$ cat src/rtl/decode_regread_pkg.sv
// -----------------------------------------------------------------------------
// decode_regread_pkg
// Shared instruction-set definitions for the decode and execute stages:
// datapath sizes, RV32 base opcodes, instruction field bit ranges, and the
// decode classifier functions (which source registers an instruction reads
// and whether it writes a destination register).
// -----------------------------------------------------------------------------
package decode_regread_pkg;

    localparam int PKG_XLEN  = 32;
    localparam int PKG_NREG  = 32;
    localparam int REG_IDX_W = 5;

    // Instruction field bit ranges
    localparam int OPC_LSB = 0;
    localparam int OPC_MSB = 6;
    localparam int RD_LSB  = 7;
    localparam int RD_MSB  = 11;
    localparam int RS1_LSB = 15;
    localparam int RS1_MSB = 19;
    localparam int RS2_LSB = 20;
    localparam int RS2_MSB = 24;

    // RV32I base opcodes
    localparam logic [6:0] OPC_OP     = 7'b0110011;
    localparam logic [6:0] OPC_OP_IMM = 7'b0010011;
    localparam logic [6:0] OPC_LUI    = 7'b0110111;
    localparam logic [6:0] OPC_AUIPC  = 7'b0010111;
    localparam logic [6:0] OPC_JAL    = 7'b1101111;
    localparam logic [6:0] OPC_JALR   = 7'b1100111;
    localparam logic [6:0] OPC_LOAD   = 7'b0000011;
    localparam logic [6:0] OPC_STORE  = 7'b0100011;
    localparam logic [6:0] OPC_BRANCH = 7'b1100011;

    // Instruction reads rs1
    function automatic logic uses_rs1(input logic [6:0] opc);
        case (opc)
            OPC_OP, OPC_OP_IMM, OPC_JALR,
            OPC_LOAD, OPC_STORE, OPC_BRANCH: uses_rs1 = 1'b1;
            default:                         uses_rs1 = 1'b0;
        endcase
    endfunction

    // Instruction reads rs2
    function automatic logic uses_rs2(input logic [6:0] opc);
        case (opc)
            OPC_OP, OPC_STORE, OPC_BRANCH: uses_rs2 = 1'b1;
            default:                       uses_rs2 = 1'b0;
        endcase
    endfunction

    // Instruction produces an architectural result; x0 destinations never count
    function automatic logic writes_rd(input logic [6:0] opc,
                                       input logic [REG_IDX_W-1:0] rd);
        logic wr;
        case (opc)
            OPC_OP, OPC_OP_IMM, OPC_LUI, OPC_AUIPC,
            OPC_JAL, OPC_JALR, OPC_LOAD: wr = 1'b1;
            default:                     wr = 1'b0;
        endcase
        writes_rd = wr && (rd != 5'd0);
    endfunction

endpackage

$ cat src/rtl/decode_regread_regfile_2r1w.sv
// -----------------------------------------------------------------------------
// regfile_2r1w
// Architectural register file: two asynchronous read ports, one synchronous
// write port. x0 always reads zero and is never written. A read of the
// register being written in the same cycle returns the write data
// (write-through), so decode sees writeback results without a bubble.
//
// Ports:
//   clk, rst         clock, asynchronous active-high reset (clears all regs)
//   raddr0/raddr1    read addresses
//   rdata0/rdata1    read data (combinational)
//   we, waddr, wdata write enable / address / data
// -----------------------------------------------------------------------------
module regfile_2r1w
    import decode_regread_pkg::*;
#(
    parameter int XLEN = PKG_XLEN,
    parameter int NREG = PKG_NREG
) (
    input  logic                 clk,
    input  logic                 rst,
    input  logic [REG_IDX_W-1:0] raddr0,
    input  logic [REG_IDX_W-1:0] raddr1,
    output logic [XLEN-1:0]      rdata0,
    output logic [XLEN-1:0]      rdata1,
    input  logic                 we,
    input  logic [REG_IDX_W-1:0] waddr,
    input  logic [XLEN-1:0]      wdata
);

    logic [XLEN-1:0] regs_r [NREG];

    // Register storage: cleared on reset, writes to x0 dropped
    always_ff @(posedge clk or posedge rst) begin
        if (rst) begin
            for (int i = 0; i < NREG; i++) begin
                regs_r[i] <= '0;
            end
        end else if (we && (waddr != 5'd0)) begin
            regs_r[waddr] <= wdata;
        end
    end

    // Read port 0 with x0 and write-through handling
    always_comb begin
        if (raddr0 == 5'd0) begin
            rdata0 = '0;
        end else if (we && (waddr == raddr0)) begin
            rdata0 = wdata;
        end else begin
            rdata0 = regs_r[raddr0];
        end
    end

    // Read port 1 with x0 and write-through handling
    always_comb begin
        if (raddr1 == 5'd0) begin
            rdata1 = '0;
        end else if (we && (waddr == raddr1)) begin
            rdata1 = wdata;
        end else begin
            rdata1 = regs_r[raddr1];
        end
    end

endmodule

$ cat src/rtl/decode_regread.sv
// -----------------------------------------------------------------------------
// decode_regread
// Decode / operand-fetch stage in front of execute. Accepts pc/inst from fetch
// over valid/ready, reads rs1/rs2 from the register file, blocks RAW/WAW
// hazards with a per-register busy scoreboard, and presents a registered
// pc/inst/r0data/r1data bundle to execute.
//
// Ports:
//   clk, rst                         clock, asynchronous active-high reset
//   valid_i, ready_o, pc_i, inst_i   fetch handshake and bundle
//   valid_ro, ready_i                execute handshake
//   pc_ro, inst_ro, r0data_ro,
//   r1data_ro                        registered bundle to execute
//   flush_i                          jump taken in execute; drops the fetch bundle
//   wb_en_i, wb_rd_i, wb_data_i      writeback port (never backpressured)
//   stall_o                          hazard stall indicator
// -----------------------------------------------------------------------------
module decode_regread
    import decode_regread_pkg::*;
#(
    parameter int XLEN = PKG_XLEN,
    parameter int NREG = PKG_NREG
) (
    input  logic                 clk,
    input  logic                 rst,
    input  logic                 valid_i,
    output logic                 ready_o,
    input  logic [31:0]          pc_i,
    input  logic [31:0]          inst_i,
    output logic                 valid_ro,
    input  logic                 ready_i,
    output logic [31:0]          pc_ro,
    output logic [31:0]          inst_ro,
    output logic [XLEN-1:0]      r0data_ro,
    output logic [XLEN-1:0]      r1data_ro,
    input  logic                 flush_i,
    input  logic                 wb_en_i,
    input  logic [REG_IDX_W-1:0] wb_rd_i,
    input  logic [XLEN-1:0]      wb_data_i,
    output logic                 stall_o
);

    logic [6:0]           opcode_s;
    logic [REG_IDX_W-1:0] rd_s;
    logic [REG_IDX_W-1:0] rs1_s;
    logic [REG_IDX_W-1:0] rs2_s;
    logic                 use_rs1_s;
    logic                 use_rs2_s;
    logic                 wr_rd_s;

    logic [NREG-1:0]      busy_r;
    logic [NREG-1:0]      busy_nxt_s;
    logic [NREG-1:0]      wb_clr_s;
    logic [NREG-1:0]      eff_busy_s;

    logic                 hazard_s;
    logic                 cke_s;
    logic                 issue_s;
    logic [XLEN-1:0]      rdata0_s;
    logic [XLEN-1:0]      rdata1_s;

    assign opcode_s  = inst_i[OPC_MSB:OPC_LSB];
    assign rd_s      = inst_i[RD_MSB:RD_LSB];
    assign rs1_s     = inst_i[RS1_MSB:RS1_LSB];
    assign rs2_s     = inst_i[RS2_MSB:RS2_LSB];
    assign use_rs1_s = uses_rs1(opcode_s);
    assign use_rs2_s = uses_rs2(opcode_s);
    assign wr_rd_s   = writes_rd(opcode_s, rd_s);

    // One-hot of the register being written back this cycle
    always_comb begin
        wb_clr_s = '0;
        for (int r = 0; r < NREG; r++) begin
            wb_clr_s[r] = wb_en_i && (wb_rd_i == REG_IDX_W'(r));
        end
    end

    // A register retiring this cycle is no longer a hazard: its value is
    // forwarded by the register file's write-through path.
    assign eff_busy_s = busy_r & ~wb_clr_s;

    assign hazard_s = valid_i && ((use_rs1_s && eff_busy_s[rs1_s]) ||
                                  (use_rs2_s && eff_busy_s[rs2_s]) ||
                                  (wr_rd_s   && eff_busy_s[rd_s]));

    assign cke_s   = !valid_ro || ready_i;
    assign issue_s = valid_i && cke_s && !hazard_s && !flush_i;
    // During a flush the fetch bundle is consumed even if it would stall.
    assign ready_o = cke_s && (!hazard_s || flush_i);
    assign stall_o = valid_i && cke_s && hazard_s && !flush_i;

    regfile_2r1w #(
        .XLEN (XLEN),
        .NREG (NREG)
    ) u_regfile (
        .clk    (clk),
        .rst    (rst),
        .raddr0 (rs1_s),
        .raddr1 (rs2_s),
        .rdata0 (rdata0_s),
        .rdata1 (rdata1_s),
        .we     (wb_en_i),
        .waddr  (wb_rd_i),
        .wdata  (wb_data_i)
    );

    // Scoreboard next state: clear on writeback, then set on issue (set wins)
    always_comb begin
        busy_nxt_s = busy_r & ~wb_clr_s;
        if (issue_s && wr_rd_s) begin
            busy_nxt_s[rd_s] = 1'b1;
        end else begin
            busy_nxt_s = busy_nxt_s;
        end
        busy_nxt_s[0] = 1'b0;
    end

    // Scoreboard register
    always_ff @(posedge clk or posedge rst) begin
        if (rst) begin
            busy_r <= '0;
        end else begin
            busy_r <= busy_nxt_s;
        end
    end

    // Output pipeline register; data fields load whenever the stage advances
    always_ff @(posedge clk or posedge rst) begin
        if (rst) begin
            valid_ro  <= 1'b0;
            pc_ro     <= 32'd0;
            inst_ro   <= 32'd0;
            r0data_ro <= '0;
            r1data_ro <= '0;
        end else if (cke_s) begin
            valid_ro  <= issue_s;
            pc_ro     <= pc_i;
            inst_ro   <= inst_i;
            r0data_ro <= rdata0_s;
            r1data_ro <= rdata1_s;
        end
    end

endmodule

$ cat config.mk
export PLATFORM = asap7
export DESIGN_NAME = decode_regread
export DESIGN_NICKNAME = d
export VERILOG_FILES = /design/src/rtl/decode_regread_pkg.sv /design/src/rtl/decode_regread_regfile_2r1w.sv /design/src/rtl/decode_regread.sv
export SDC_FILE = /design/constraint.sdc
export NUM_CORES = 2
export LEC_CHECK = 0
export BUFFER_PORTS_ARGS = -buffer_cell BUFx3_ASAP7_75t_R
export CORE_MARGIN = 1
export CORE_UTILIZATION = 55
export CORNER = TC
export CTS_BUF_LIST = BUFx16f_ASAP7_75t_R
export DETAILED_ROUTE_END_ITERATION = 12
export GPL_TIMING_DRIVEN = 0
export PLACE_DENSITY = 0.75
export SETUP_SLACK_MARGIN = 20.0
export SLEW_MARGIN = 20
export SYNTH_ARGS = -nofsm -noshare
export SYNTH_HDL_FRONTEND = slang
export SYNTH_SLANG_ARGS = --single-unit
$ cat constraint.sdc
# times in ps, capacitances in fF
create_clock -name clk -period 4170 [get_ports clk]
set_clock_uncertainty 20 [all_clocks]
set_input_delay 834 -clock clk [delete_from_list [all_inputs] [get_ports clk]]
set_output_delay 834 -clock clk [all_outputs]
set_load 5 [all_outputs]
### Yosys cells after proc, flatten, opt, wreduce, memory -nomap -nowiden

Index checks and enable logic that the tools add are counted.

* register bits after elaboration: 1184
* output and inout port bits: 131
* logic and storage cells: 183

* magnitude comparators: 8
* eq/ne operators: 42
* mux-type cells: 25
* bitwise operators: 6
* reductions and logical operators: 64

Operator list (number)
* bitwise mux 1024 bit: 1
* binary-select mux 32 bit (select 5 bit): 2
* 2-to-1 mux 32 bit: 10
* demux 32 bit (select 5 bit): 1
* == test 5 bit (second input constant): 16
* logical AND 1 bit: 49
* == test 5 x 4 -> 1 bit (second input constant): 8
* AND 32 bit: 1
* inverter 32 bit: 1
* bitwise OR 32 bit: 1
* == test 7 x 6 -> 1 bit (second input constant): 3
* == test 7 bit (second input constant): 3
* == test 5 x 3 -> 1 bit (second input constant): 4
* >= comparator 6 bit (second input constant): 3
* < comparator 5 x 6 -> 1 bit (second input constant): 3
* inverter 5 -> 6 bit: 3
* binary-select mux 1 bit (select 5 bit): 3
* logical NOT 5 bit: 3
* == test 7 x 5 -> 1 bit (second input constant): 2
* == test 5 x 2 -> 1 bit (second input constant): 2
* == test 5 bit: 2
* nonzero test 5 bit: 2
* == test 7 x 2 -> 1 bit (second input constant): 1
* 2-to-1 mux 1 bit: 7
* other kinds (9): 14

### Depth between registers and ports, before layout

* depth in word-level cells: 15
* depth in mapped cells: 12

### Modules after synthesis

From an unflattened synthesis, not the netlist that was laid out.

* cell total of the unflattened synthesis: 7970
* area, all modules: 1073.525 µm²

Modules (own cells, without submodules)
* regfile_2r1w: instances 1, cells each 6993, area an instance 943.107 µm²
* decode_regread: instances 1, cells each 977, area an instance 130.418 µm²

### Worst setup path after synthesis

Ideal clock, no wire load.

* kind: input to output
* start: input port wb_rd_i[0]
* end: output port stall_o
* arrival: 1143.9 ps
* required time: 3316.0 ps
* setup slack: 2172.1 ps
* stages: 10
* path through: BUFx3 > OR2x2 > OR5x1 > BUFx3 > AND3x1 > OR5x1 > AO33x2 > AND4x2 > NOR2x2 > AOI211x1

* word-level cells in the longest chain between the ends: 12
* elaborated cells on any way between the ends: 80
* classes of those cells: 31 x eq/ne; 6 x mux; 2 x bitwise; 41 x reduce/logical

RTL lines
* start: declaration: line decode_regread.sv:38 `input logic [REG_IDX_W-1:0] wb_rd_i,`
* == test 5 x 1 -> 1 bit (tied with other cells): line decode_regread.sv:74 `wb_clr_s[r] = wb_en_i && (wb_rd_i == REG_IDX_W'(r));`
* logical AND 1 bit: line decode_regread.sv:74
* inverter 32 bit (*): line decode_regread.sv:80 `assign eff_busy_s = busy_r & ~wb_clr_s;`
* AND 32 bit (*): line decode_regread.sv:80
* binary-select mux 1 bit (select 5 bit), on equally long branches: line decode_regread.sv:82, decode_regread.sv:83
* 2-to-1 mux 1 bit, on equally long branches: line decode_regread.sv:82, decode_regread.sv:83
* logical AND 1 bit, on equally long branches: line decode_regread.sv:82, decode_regread.sv:83
* logical OR 1 bit: line decode_regread.sv:82 `assign hazard_s = valid_i && ((use_rs1_s && eff_busy_s[rs1_s]) ||`
* logical OR 1 bit (*): line decode_regread.sv:83 `(use_rs2_s && eff_busy_s[rs2_s]) ||`
* logical AND 1 bit (*): line decode_regread.sv:82
* logical AND 1 bit (*) (2 in a row): line decode_regread.sv:90 `assign stall_o = valid_i && cke_s && hazard_s && !flush_i;`
* end: declaration: line decode_regread.sv:40 `output logic stall_o`

Every way passes the cells marked *; elsewhere a longest branch is shown, timed or not. The select of a mux whose other input is x is not followed.

### Worst setup path after layout

* start: input port inst_i[20]
* end: output port stall_o

* word-level cells in the longest chain between the ends: 8

RTL lines
* start: declaration: line decode_regread.sv:29 `input logic [31:0] inst_i,`
* binary-select mux 1 bit (select 5 bit): line decode_regread.sv:83
* 2-to-1 mux 1 bit (not written as such): line decode_regread.sv:83
* logical AND 1 bit: line decode_regread.sv:83
* logical OR 1 bit: line decode_regread.sv:82
* logical OR 1 bit: line decode_regread.sv:83
* logical AND 1 bit: line decode_regread.sv:82
* logical AND 1 bit (2 in a row): line decode_regread.sv:90

No other way between the ends. The select of a mux whose other input is x is not followed.

==> metrics.cfg <==
[status]
outcome = finished clean

[clock_tree]
htree_levels = 3
cts_tree = built
cts_max_path_buffers = 3
clock_sinks = 1152
insertion_delay_ps = 104
cts_buffers = 68
cts-resized-gates = 0
cts_root_buffer = BUFx16f
cts.hold.buffers_added = 0
path_clk_slew_ps = 17
postCtsSetupRepairBufs = 0

[pwr]
ir_drop_mv = 0.480
leakage_uw = 0.848
power.density_nw_per_um2 = 894
power.total_uw = 1060

[routing]
ant_nets = 0
finalWirelength_um = 51500
routedWlPerCell_um = 5.10
drt-initial-drc-count = 4810
drtPass1Iterations = 8
vias = 104000
drc = 0
viasPerCell = 10.3

[sta]
period_needed_ps = 2106
maxSlewViolCount = 0
fin_ws_ps = 2064
worst_slew_pin_slew_ps = 158
timing.fmax_ghz = 0.475
setup_viol = 0
min_period_over_period_pct = 50.5
setup_tns_ps = 0
relSlewSlack_pct = 50.6
finalHoldViolCount = 0
rsz0062_at_grt = false

[synthesis]
ys_seq_area_share_pct = 41.2
synth_cell_types = 40
synth_ff_type = DFFASRHQNx1
syn_area_sq_um = 1060
synth-compound-area-share_pct = 26.2
ys_async_sr_fraction_pct = 100
synth_top_area_share_pct = 41.2
postSynthCellCount = 8181
synth_fa_ha_area_share_pct = 0
synth_area_leaders = DFFASRHQNx1 41%, NAND2x1 15%, OA211x2 11%
synth_comb_area_leader = compound AO/OA/AOI/OAI gates
yosys_warnings = 1
syn_area_per_cell_sq_um = 0.130
yosys.area.top_type = DFFASRHQNx1
synth_seq_cells = 1152
synthXorXnorAreaFrac_pct = 0.136
synth-simple-area-share_pct = 23.6

[critical_path]
r2r_cells = 8
cp-end-kind = primary output
crit_chain = BUFx2 > BUFx2 > BUFx2 > BUFx2 > AOI22x1 > AO32x1 > OAI21x1 > AND4x2 > NOR2x2 > AOI211x1 > BUFx3
crit_path_max_incr_delay_ps = 70
r2r_end = r0data_ro[9]
crit_path_start_kind = primary input
critical_path_buf_inv_count = 5
slowest_stage = BUFx2
rr_startpoint = u_regfile.regs_r[393]
crit_family = buffers and inverters
cp.arrival_ps = 1252
critPathMaxFanout = 10
path_class = primary input to primary output
r2r_slack_ps = 3799
worst_ep_required_time_ps = 3316
cp_common_cell = BUFx2

[job]
drv_cap = 0

[worst_hold_path]
min-delay-start = u_regfile.regs_r[248]
min_to = u_regfile.regs_r[248]
hp-class = flip-flop to flip-flop
holdPathStages = 2

[final_layout]
layout_commonest_cell = NAND2x1
layout_common_cells = 1807 x NAND2x1, 1152 x DFFASRHQNx1, 1152 x TIEHIx1
nFillCells = 10400
fin_nets = 9763
post_layout_nonfiller_instances = 10100
syn_to_final_growth_pct = 11.5
regArea_sq_um = 437
num_antenna_cells = 0
multi_input_area_sq_um = 530
drive_above_1_share_pct = 36.0
utilization_pct = 61.7

[die]
die_h_um = 45.9
initial_core_util_pct = 55.3
core_sq_um = 1920
fp-row-count = 162
die_w_um = 45.9
io_pins = 238
die_area_sq_um = 2110

[global_routing]
grt_max_degree = 49
grt_pass1_vias = 81500
grt_first_pass_wirelength_um = 65700
track_usage_pct = 27.9
grt_overflow = 0

[placement]
pre_cts_slack_ps = 2088
port_buffers = 226
dp_hpwl_um = 38000
gp_congestion = 0.821
dp_cells = 9992

[report_power, final]
| group | leakage [uW] | switching (uW) | internal (uW) |
|---|---|---|---|
| Sequential | 0.219 | 61.2 | 378 |
| Clock | 0.0410 | 133 | 123 |
| Combinational | 0.588 | 185 | 176 |
[metrics by stage]
stage,cell area (sq um),hold WS (ps)
after floorplan,1110,49.0
after global placement,1140,50.3
after detailed placement,1150,50.0
after CTS,1180,50.1
after global routing,1180,51.4
final,1180,50.1
[cells in the mapped netlist, drive strengths merged (14+ instances only)]
library cell / count
OA21: 1046
BUF: 833
AO32: 115
OR5: 14
OR2: 41
AND3: 216
OR4: 22
OA211: 1021
NOR2: 18
AO21: 373
NAND2: 1807
INV: 753
AND4: 51
OR3: 539
AND2: 126
DFFASRHQN: 1152
[routing by layer]
layer / up-vias / global-route usage, % / wire (um)
M1: 29700 / - / -
M2: 52600 / 49.5 / 11000
M3: 15700 / 47.7 / 20400
M4: 4691 / 25.2 / 12700
M5: 1355 / 16.4 / 5470
M6: 80 / 3.62 / 1800
M7: - / 0.139 / 93
[worst reg2reg max path, delay by kind of cell (launching register included)]
family	cells	stage delay (ps)
flip-flops	1	77
AO/OA/AOI/OAI	4	154
AND/OR/NAND/NOR	4	107
[how the worst max path moves through the flow]
stage,startpoint,endpoint,slack (ps),depth (start not counted)
final,inst_i[20],stall_o,2064,11
after global routing,inst_i[20],stall_o,2074,11
after CTS,inst_i[20],stall_o,2088,11
after detailed placement,inst_i[20],stall_o,2088,11
after global placement,rst,u_regfile.regs_r[480],-984,2
after floorplan,rst,busy_r[10],76,1
[state kept, by name, indices dropped and copies added (netlist names)]
signal	flops
busy_r	31
u_regfile.regs_r	992
valid_ro	1
r1data_ro	32
r0data_ro	32
inst_ro	32
pc_ro	32
[cells by family (layout without fill, tap and decap cells)]
kind of cell | count (synthesis) | after routing
simple gates | 2839 | 2839
compound gates | 2594 | 2594
buf+inv | 1586 | 1963
flops | 1152 | 1152
xor+xnor | 9 | 9
other cells | 1 | 1152
[cell type report]
class	count	share of cell area (%)
clock inverter	52	0.480
inverter	753	2.79
sequential	1152	36.9
buffer	833	5.19
timing repair buffer	254	2.65
tap	406	1.00
tie	1152	4.26
multi-input combinational	5442	44.8
clock buffer	71	1.93
(Power assumes the default switching activity.)
